===== src/rtl/key_debounce_multi.sv =====
// Multi-channel push-button debouncer: 2-flop sync, stability counter,
// and registered press/release/long-press event pulses per channel.
module key_debounce_multi #(
  parameter int unsigned NUM_KEYS   = 4,
  parameter int unsigned DELAY_CNT  = 1_000_000,
  parameter int unsigned LONG_CNT   = 50_000_000,
  parameter bit          ACTIVE_LOW = 1'b1
) (
  input  logic                clk,
  input  logic                rst,
  input  logic [NUM_KEYS-1:0] key_in,
  output logic [NUM_KEYS-1:0] key_state,
  output logic [NUM_KEYS-1:0] key_press,
  output logic [NUM_KEYS-1:0] key_release,
  output logic [NUM_KEYS-1:0] key_long,
  output logic                any_press
);

  localparam int unsigned DW = $clog2(DELAY_CNT + 1);
  localparam int unsigned LW = $clog2(LONG_CNT + 1);
  localparam logic [NUM_KEYS-1:0] IDLE_RAW = {NUM_KEYS{ACTIVE_LOW}};

  logic [NUM_KEYS-1:0] sync1;
  logic [NUM_KEYS-1:0] sync2;
  logic [NUM_KEYS-1:0] act;

  // Synchronisers idle at the released pin level so reset never looks like a press
  always_ff @(posedge clk or posedge rst) begin
    if (rst) begin
      sync1 <= IDLE_RAW;
      sync2 <= IDLE_RAW;
    end else begin
      sync1 <= key_in;
      sync2 <= sync1;
    end
  end

  assign act = sync2 ^ IDLE_RAW;

  for (genvar g = 0; g < NUM_KEYS; g++) begin : g_ch
    logic [DW-1:0] db_cnt;
    logic [LW-1:0] long_cnt;
    logic          state_q;
    logic          press_q;
    logic          release_q;
    logic          long_q;
    logic          accept;

    assign accept = (act[g] != state_q) && (db_cnt == DW'(DELAY_CNT - 1));

    // Debounce: only an unbroken run of disagreeing samples flips the state
    always_ff @(posedge clk or posedge rst) begin
      if (rst) begin
        db_cnt    <= '0;
        state_q   <= 1'b0;
        press_q   <= 1'b0;
        release_q <= 1'b0;
      end else begin
        press_q   <= accept & act[g];
        release_q <= accept & ~act[g];
        if (act[g] == state_q) begin
          db_cnt <= '0;
        end else if (accept) begin
          state_q <= act[g];
          db_cnt  <= '0;
        end else begin
          db_cnt <= db_cnt + DW'(1);
        end
      end
    end

    // Long press: saturating hold counter; a release on the firing edge suppresses the pulse
    always_ff @(posedge clk or posedge rst) begin
      if (rst) begin
        long_cnt <= '0;
        long_q   <= 1'b0;
      end else begin
        long_q <= state_q && !accept && (long_cnt == LW'(LONG_CNT - 1));
        if (!state_q || accept) begin
          long_cnt <= '0;
        end else if (long_cnt != LW'(LONG_CNT)) begin
          long_cnt <= long_cnt + LW'(1);
        end
      end
    end

    assign key_state[g]   = state_q;
    assign key_press[g]   = press_q;
    assign key_release[g] = release_q;
    assign key_long[g]    = long_q;
  end

  assign any_press = |key_press;

endmodule


===== config.mk =====
export PLATFORM = asap7
export DESIGN_NAME = key_debounce_multi
export DESIGN_NICKNAME = d
export VERILOG_FILES = /design/src/rtl/key_debounce_multi.sv
export SDC_FILE = /design/constraint.sdc
export NUM_CORES = 1
export LEC_CHECK = 0
export CAP_MARGIN = 15
export CORE_AREA = 2 2 18.6 18.8
export CORNER = TC
export CTS_CLUSTER_DIAMETER = 30
export DETAILED_ROUTE_END_ITERATION = 7
export DIE_AREA = 0 0 20.6 20.8
export DONT_BUFFER_PORTS = 1
export PLACE_DENSITY = 0.71
export SLEW_MARGIN = 10
export SYNTH_ARGS = -nofsm -noshare
export SYNTH_HDL_FRONTEND = slang
export SYNTH_SLANG_ARGS = --single-unit

===== constraint.sdc =====
# times in ps, capacitances in fF
create_clock -name clk -period 1070 [get_ports clk]
set_input_delay 214 -clock clk [delete_from_list [all_inputs] [get_ports clk]]
set_output_delay 214 -clock clk [all_outputs]
set_load 1 [all_outputs]

==> metrics.txt, run 1 <==
hold_buf cts 0; footprint of the multi-input gates 63.1 sq um; critical-path cell list AND4x1 > INVx1; Buffers on Ports 0; largest net degree at the start of global routing 156; Final Max Slew Viols 0; 1st-iter DRT viols 318; outcome completed; I/O pin total 23; die area 428 sq um; clock skew 7.54 ps; MaxCap Viol Count 0; dpl ws 662 ps; post-synthesis instance total 942; Max Clk Rate 2.31 GHz; post-synthesis sequential area ratio 53.3%; Clock Sinks 208; Clock Latency Late Sink 97 ps; Area Overhead vs Synth 11.9%; crit path capture type primary output; syn avg cell area 0.157 sq um; Nets 1146; Final Worst Setup Slack 638 ps; power share of the clock group 57.9%; Vias 9087; WP buf/inv 1; P_int 0.253 mW; Synth Cell Area 148 sq um; Rows 61; setup_tns 0 ps; min-delay worst type flip-flop to flip-flop; Synth warnings 1; CTS root buf BUFx4; Die Ht 20.8 um; Worst-Margin Slew 211 ps; Lkg Pwr 108 nW; ANT cells 0; Clock transition at path regs 16 ps; max_slew headroom 34.1%; Post-CTS Setup Bufs 0; gr usage total 6.20%; final instance area 166 sq um; synth unique cells 31; sequential power share 37.6%; Crit Path Max Fanout 2; CTS H-tree depth 1; DR WL/cell 1.75 um; Psw 0.0951 mW; Initial Util 54.4%; Sw Share 27.3%; # fillers 1392; CTS tree done; unrepaired setup endpoints after global routing false; Placer Congestion 0.540; Critical Path RT 856 ps; Design Power 0.348 mW; Final period util 40.4%; Num CTS Buffers 26; DR vias/cell 7.10; TritonRoute pass-1 iters 4; Top Family by Delay on Critical Path flip-flops; post-synthesis sequential element count 208; CP max stage cell DFFASRHQNx1; DRC 0; core area 272 sq um; Clock Path Buffers 3; Peak supply drop 1.82 mV; PwrDens 2100 nW/um^2; Fin. Hold Viols 0; dpl cell area 158 sq um; Startpoint Class flip-flop; setup violators final 0; FF/Latch Area 78.8 sq um; WS Path Type flip-flop to primary output; first-pass GRT wire length 3.78 mm; vias in the first global route 8157; antenna-violating nets left 0; WL final 2.24 mm; minimum clock period 432 ps; Die X-Extent 20.6 um; share of cells above drive strength 1 18.3%; post-cts gate resize count 0; Crit path arrival time 218 ps; post-DP HPWL 1.50 mm; Critical Path Max Stage Delay 74 ps; Comb power frac 4.4%; global route overflow 0
cell families after synthesis:
logic type	synth area share, %
other	0.0296
XOR/XNOR	5.31
AND/OR/NAND/NOR	30.6
flip-flops	53.3
buffers and inverters	4.07
AO/OA/AOI/OAI	6.73
cells in the final DEF (no fill, tap or decap), drive strengths merged, types with 2 or more instances in the layout:
master     count
OR3           76
OA211         17
XNOR2         23
OR2           44
NOR2          23
AND5          10
OR4           36
INV           71
XOR2          26
DFFASRHQN    208
OAI21         54
NAND2         81
AOI211         2
OR5           22
AO31           2
NOR3           3
AND4          26
AOI21          2
BUF           46
TIEHI        208
OA21           4
AND2          45
AND3         125
synthesized netlist by cell type:
library cell	count	share of area, %
AND2x2	44	2.6
BUFx2	35	1.7
OR4x1	35	2.4
INVx1	70	2.1
OR3x1	76	4.5
AND2x4	1	0.099
DFFASRHQNx1	208	53
AND5x1	10	0.79
AOI21x1	2	0.16
XNOR2x2	23	2.5
OAI21x1	54	4.3
AO22x1	1	0.089
XOR2x2	26	2.8
OR2x2	44	2.6
NAND2x1	81	4.8
NAND3x1	1	0.11
OA211x2	17	1.3
NOR2x1	23	1.4
AO21x1	1	0.059
AO31x2	2	0.32
TIEHIx1	1	0.030
OR5x1	22	1.7
OA21x2	4	0.28
AND4x1	26	1.8
AOI211x1	2	0.24
AND3x2	1	0.069
NOR3x1	3	0.33
AND3x1	124	7.3
OR4x2	1	0.079
BUFx6f	1	0.099
BUFx3	3	0.18
final cells by class:
class	count	area share [%]
flip-flops and latches	208	47.6
multi-input cells	624	38.1
tie cells	208	5.50
inverters	70	1.88
repair buffers	2	0.387
clock inverters	2	0.255
well taps	122	2.15
clock buffers	44	4.11
worst paths after layout:
path	endpoint	slack [ps]	cells after the start	from
setup reg to reg	g_ch[0].long_cnt[23]	680	5	g_ch[0].state_q
hold reg to reg	sync2[2]	42	1	sync1[2]
max in group asynchronous	sync2[1]	718	3	rst
hold / removal	sync2[2]	42	1	sync1[2]
setup / recovery	any_press	638	2	g_ch[3].press_q
min in group asynchronous	g_ch[3].db_cnt[6]	111	1	rst
flip-flops by register name (all words and copies together), names as in the netlist:
register / cells
g_ch.state_q: 4
sync2: 4
g_ch.release_q: 4
sync1: 4
g_ch.long_cnt: 104
g_ch.long_q: 4
g_ch.press_q: 4
g_ch.db_cnt: 80
per-stage QoR:
stage	hold slack, ps	std cells	utilization (%)
after floorplan	46.6	1149	-
after global placement	47.4	1233	58.0
after detailed placement	48.3	1233	58.0
after CTS	43.4	1279	60.7
after global routing	45.1	1280	60.8
final	42.4	1280	60.8
power by group through the flow:
stage          logic (mW)  registers (mW)  clock network [mW]
2_1_floorplan      0.0134           0.134                   0
3_3_place_gp       0.0147           0.134                   0
3_5_place_dp       0.0147           0.134                   0
4_1_cts            0.0148           0.131               0.205
5_1_grt            0.0168           0.131               0.213
6_report           0.0154           0.131               0.202
per-layer routing:
| metal | global-route usage [%] | wire, um |
|---|---|---|
| M2 | 15.8 | 942 |
| M3 | 11.9 | 1090 |
| M4 | 1.37 | 140 |
| M5 | 1.37 | 63 |
| M6 | 0 | 0 |
| M7 | 0 | 0 |
(Power assumes the default switching activity.)
==> inputs of run 2 (changes only) <==
==> constraint.sdc (replaced) <==
# times in ps, capacitances in fF
create_clock -name clk -period 405 [get_ports clk]
set_input_delay 81 -clock clk [delete_from_list [all_inputs] [get_ports clk]]
set_output_delay 81 -clock clk [all_outputs]
set_load 1 [all_outputs]
==> metrics.txt, run 2 (synthesized netlist as in run 1, its figures left out) <==
outcome completed; first-pass GRT wire length 3.87 mm; Area Overhead vs Synth 12.8%; FF-to-FF setup slack 46 ps; Most flops, register g_ch.long_cnt; share of cells above drive strength 1 20.0%; TritonRoute pass-1 iters 4; crit path capture type flip-flop; DR WL/cell 1.75 um; minimum clock period 359 ps; die area 428 sq um; Final period util 88.8%; Die X-Extent 20.6 um; antenna-violating nets left 0; M4 GRT Util 1.59%; dpl ws 52.2 ps; WL final 2.29 mm; 1st-iter DRT viols 381; Placer Congestion 0.534; CTS tree done; DR vias/cell 6.97; M3 WL 1.10 mm; global route overflow 0; Final Worst Setup Slack 45.5 ps; top flop regs g_ch.long_cnt (104), g_ch.db_cnt (80); Buffers on Ports 0; Critical Path Max Stage Delay 75 ps; WS Path Type flip-flop to flip-flop; Peak supply drop 4.97 mV; post-DP HPWL 1.57 mm; wl on M2 967 um; Num CTS Buffers 26; vias in the first global route 8300; unrepaired setup endpoints after global routing false; Clock transition at path regs 15 ps; DRC 0; Post-CTS Setup Bufs 0; CP max stage cell DFFASRHQNx1; ANT cells 0; Hold Worst Slack 6.87 ps; Final Max Slew Viols 0; Vias 9084; Max Clk Rate 2.78 GHz; Initial Util 54.4%; I/O pin total 23; commonest cells after routing, fill and taps aside DFFASRHQNx1, TIEHIx1, AND3x1, NAND2x1, OR3x1; clock skew 7.00 ps; Critical Path RT 484 ps; setup violators final 0; r2r worst-path depth 5; setup_tns 0 ps; gr usage total 6.39%; min-delay worst type primary input to asynchronous set/reset pin; Fin. Hold Viols 0; max_slew headroom 56.8%; busiest layer in global routing M2; Lkg Pwr 110 nW; Clock Sinks 208; Crit Path Max Fanout 12; Rows 61; Startpoint Class flip-flop; final std cells w/o fill 1304; # fillers 1433; Die Ht 20.8 um; WL M4 166 um; CTS H-tree depth 1; MaxCap Viol Count 0; Clock Path Buffers 3; M2 Usage GRT 16.1%; max reg flops 104; CTS root buf BUFx4; Clock Latency Late Sink 97 ps; core area 272 sq um; Nets 1168; critical-path cell list OR5x1 > OR4x1 > OR3x1 > XOR2x2 > AND2x2; M3 Use GR 12.6%; Worst-Margin Slew 138 ps; post-cts gate resize count 0; dpl cells 1243; PwrDens 5620 nW/um^2; hold_buf cts 13; largest net degree at the start of global routing 62; Crit path arrival time 439 ps
## run 2: final timing paths
path / start / end
setup / recovery: g_ch[1].long_cnt[1] / g_ch[1].long_cnt[14]
hold / removal: rst / g_ch[3].press_q
setup reg to reg: g_ch[1].long_cnt[1] / g_ch[1].long_cnt[14]
hold reg to reg: sync1[2] / sync2[2]
max in group asynchronous: rst / g_ch[2].long_cnt[21]
min in group clk: key_in[0] / sync1[0]
## run 2: critical path: cells and delay by family, from the launching register on
family	cells	cell delay, ps
XOR/XNOR	1	51
flip-flops	1	75
AND/OR/NAND/NOR	4	211
## run 2: cell type report
cell class / count / area, sq um / share of cell area, %
clock buffer: 45 / 7.13 / 4.27
clock inverter: 3 / 0.219 / 0.131
inverter: 70 / 3.12 / 1.87
multi-input combinational: 624 / 63.1 / 37.8
sequential: 208 / 78.8 / 47.2
tap: 122 / 3.56 / 2.13
tie: 208 / 9.10 / 5.45
timing repair buffer: 24 / 1.91 / 1.14
## run 2: power by group
part | internal (mW) | switching (mW) | leakage [nW] | total (mW)
clock | 0.334 | 0.216 | 9.80 | 0.549
sequential | 0.342 | 0.00478 | 29.6 | 0.346
combinational | 0.00984 | 0.0327 | 70.4 | 0.0426
total | 0.685 | 0.253 | 110 | 0.938
## run 2: through the flow
step | area [sq um] | power, mW | utilization, %
final | 167 | 0.938 | 61.3
after global routing | 167 | 0.972 | 61.3
after CTS | 167 | 0.946 | 61.3
after detailed placement | 159 | 0.395 | 58.3
after global placement | 159 | 0.395 | 58.3
after floorplan | 157 | 0.390 | -
## run 2: layer usage
metal | part of all wire [%] | up-vias
M1 | - | 3496
M2 | 42 | 5198
M3 | 48 | 350
M4 | 7.3 | 40
M5 | 2.1 | 0
M6 | 0 | 0
M7 | 0 | -
==> inputs of run 3 (changes only) <==
--- a/config.mk
+++ b/config.mk
@@ -5,14 +5,15 @@
 export SDC_FILE = /design/constraint.sdc
 export NUM_CORES = 1
 export LEC_CHECK = 0
+export ABC_AREA = 1
 export CAP_MARGIN = 15
-export CORE_AREA = 2 2 18.6 18.8
+export CORE_AREA = 2 2 20.2 20.4
 export CORNER = TC
 export CTS_CLUSTER_DIAMETER = 30
 export DETAILED_ROUTE_END_ITERATION = 7
-export DIE_AREA = 0 0 20.6 20.8
+export DIE_AREA = 0 0 22.2 22.4
 export DONT_BUFFER_PORTS = 1
-export PLACE_DENSITY = 0.71
+export PLACE_DENSITY = 0.72
 export SLEW_MARGIN = 10
 export SYNTH_ARGS = -nofsm -noshare
 export SYNTH_HDL_FRONTEND = slang
==> metrics.txt, run 3 <==
outcome completed; first-pass GRT wire length 4.72 mm; sequential power share 36.9%; setup_tns 0 ps; DR vias/cell 6.51; crit path capture type flip-flop; post-synthesis instance total 1305; Most flops, register g_ch.long_cnt; Peak supply drop 1.65 mV; Num CTS Buffers 27; gr usage total 6.79%; Clock Path Buffers 3; CTS tree done; share of cells above drive strength 1 16.7%; Synth warnings 1; Placer Congestion 0.552; CTS root buf BUFx4; Buffers on Ports 0; PwrDens 4700 nW/um^2; post-DP HPWL 2.00 mm; top flop regs g_ch.long_cnt (104), g_ch.db_cnt (80); ANT cells 0; Rows 67; power share of the clock group 58.2%; core area 328 sq um; WS Path Type flip-flop to flip-flop; Vias 10926; DR WL/cell 1.65 um; max reg flops 104; count leader, synth NOR2x1; Die Ht 22.4 um; share of the synthesized area in the top cell type 43.8%; Startpoint Class flip-flop; post-synthesis sequential area ratio 43.8%; Psw 0.258 mW; WL M4 179 um; commonest cells after routing, fill and taps aside NOR2x1, DFFASRHQNx1, TIEHIx1, INVx1, NAND2x1; P_int 0.677 mW; clock skew 8.90 ps; I/O pin total 23; Worst-Margin Slew 169 ps; TritonRoute pass-1 iters 4; WL final 2.78 mm; Clock Latency Late Sink 101 ps; commonest non-fill, non-tap cell in the layout NOR2x1; Nets 1532; max_slew headroom 47.1%; Post-CTS Setup Bufs 0; post-synthesis sequential element count 208; Crit path arrival time 404 ps; min-delay worst type primary input to asynchronous set/reset pin; Sw Share 27.6%; Area contributors post-synth DFFASRHQNx1, NOR2x1, NAND2x1; MaxCap Viol Count 0; 1st-iter DRT viols 259; vias in the first global route 10242; Initial Util 54.9%; CTS H-tree depth 1; global route overflow 0; post-cts gate resize count 0; Clock transition at path regs 16 ps; Crit Path Max Fanout 28; Top FF cell, synth DFFASRHQNx1; antenna-violating nets left 0; unrepaired setup endpoints after global routing false; setup violators final 0; Final Max Slew Viols 0; Area Overhead vs Synth 10.6%; Fin. Hold Viols 0; Comb power frac 4.9%; largest net degree at the start of global routing 84; minimum clock period 333 ps; Final period util 82.2%; final core occ 60.7%; Die X-Extent 22.2 um; Critical Path RT 476 ps; synth unique cells 31; wl on M2 1.15 mm; syn avg cell area 0.138 sq um; DRC 0; Clock Sinks 208; Synth Cell Area 180 sq um; M3 WL 1.39 mm; Max Clk Rate 3.00 GHz; die area 497 sq um; Lkg Pwr 130 nW; Synth top cells by count NOR2x1, DFFASRHQNx1, INVx1, NAND2x1, AND3x1; ys async rst share 100%; largest area contributor in the netlist DFFASRHQNx1
==> run 3: changes by cell type in the layout (fill, tap and decap cells not counted), moves of 20 or more <==
cell	change
OAI21x1	-27
INVx1	+111
AND2x2	+37
OR5x1	-21
AO21x1	+36
OR4x1	-27
AND3x1	-20
OR2x2	-38
NAND3x1	+45
NOR2x1	+188
AOI21x1	+43
NAND2x1	+70
OR3x1	-63
==> run 3: path summary, 6_finish.rpt <==
kind | depth (start not counted) | slack (ps) | endpoint | from
setup / recovery | 7 | 72 | g_ch[2].long_cnt[0] | g_ch[2].db_cnt[0]
hold / removal | 2 | 6 | g_ch[1].db_cnt[11] | rst
setup reg to reg | 7 | 72 | g_ch[2].long_cnt[0] | g_ch[2].db_cnt[0]
hold reg to reg | 1 | 44 | sync2[3] | sync1[3]
max in group asynchronous | 3 | 278 | g_ch[0].long_cnt[20] | rst
min in group clk | 3 | 16 | sync1[3] | key_in[3]
==> run 3: timing repair <==
item                       in CTS  in global routing
setup endpoints to repair       0                  0
hold endpoints to repair       70                  0
hold buffers                   13                  0
==> run 3: final cells by class <==
cell class                 instances  area (sq um)
tie                              208          9.10
clock buffer                      46          7.07
fill                            1740           129
sequential                       208          78.8
clock inverter                     1        0.0729
tap                              134          3.91
timing repair buffer              21          2.00
multi-input combinational        876          90.0
inverter                         184          8.18
==> run 3: kinds of logic after synthesis <==
group / synth area share [%]
compound gates: 7.83
buf+inv: 6.22
xor+xnor: 4.90
simple gates: 37.3
flops: 43.8
other cells: 0.0243
==> run 3: stage by stage <==
| stage | std cells | power (mW) | setup WS, ps | hold slack, ps | area [sq um] |
|---|---|---|---|---|---|
| global placement | 1618 | 0.397 | 92.1 | 49.5 | 191 |
| global route | 1678 | 0.969 | 61.9 | 3.38 | 199 |
| floorplan | 1512 | 0.391 | 54.3 | 46.6 | 189 |
| finish | 1678 | 0.935 | 72.1 | 6.09 | 199 |
| detailed placement | 1618 | 0.397 | 85.7 | 48.1 | 191 |
| CTS | 1678 | 0.943 | 78.6 | 6.21 | 199 |
==> run 3: routing by layer <==
layer / up-vias / share of wire (%) / track usage [%]
M1: 4332 / - / -
M2: 6161 / 41 / 16.6
M3: 375 / 50 / 13.9
M4: 58 / 6.4 / 1.42
M5: 0 / 2.3 / 1.13
M6: 0 / 0 / 0
M7: - / 0 / 0
==> run 3: worst max-delay path, stage by stage, from the launching register on <==
cell and delay [ps]:
DFFASRHQNx1 70, NOR2x1 26, NAND2x1 26, NOR2x1 24, NAND3x1 45, OAI21x1 17
BUFx3 53, AOI211x1 26
==> run 3: power by group through the flow <==
stage	sequential, mW	clock (mW)	combinational [mW]
after global placement	0.353	0	0.0435
after detailed placement	0.353	0	0.0438
after CTS	0.345	0.552	0.0461
after global routing	0.345	0.574	0.0503
after floorplan	0.353	0	0.0377
final	0.345	0.544	0.0463
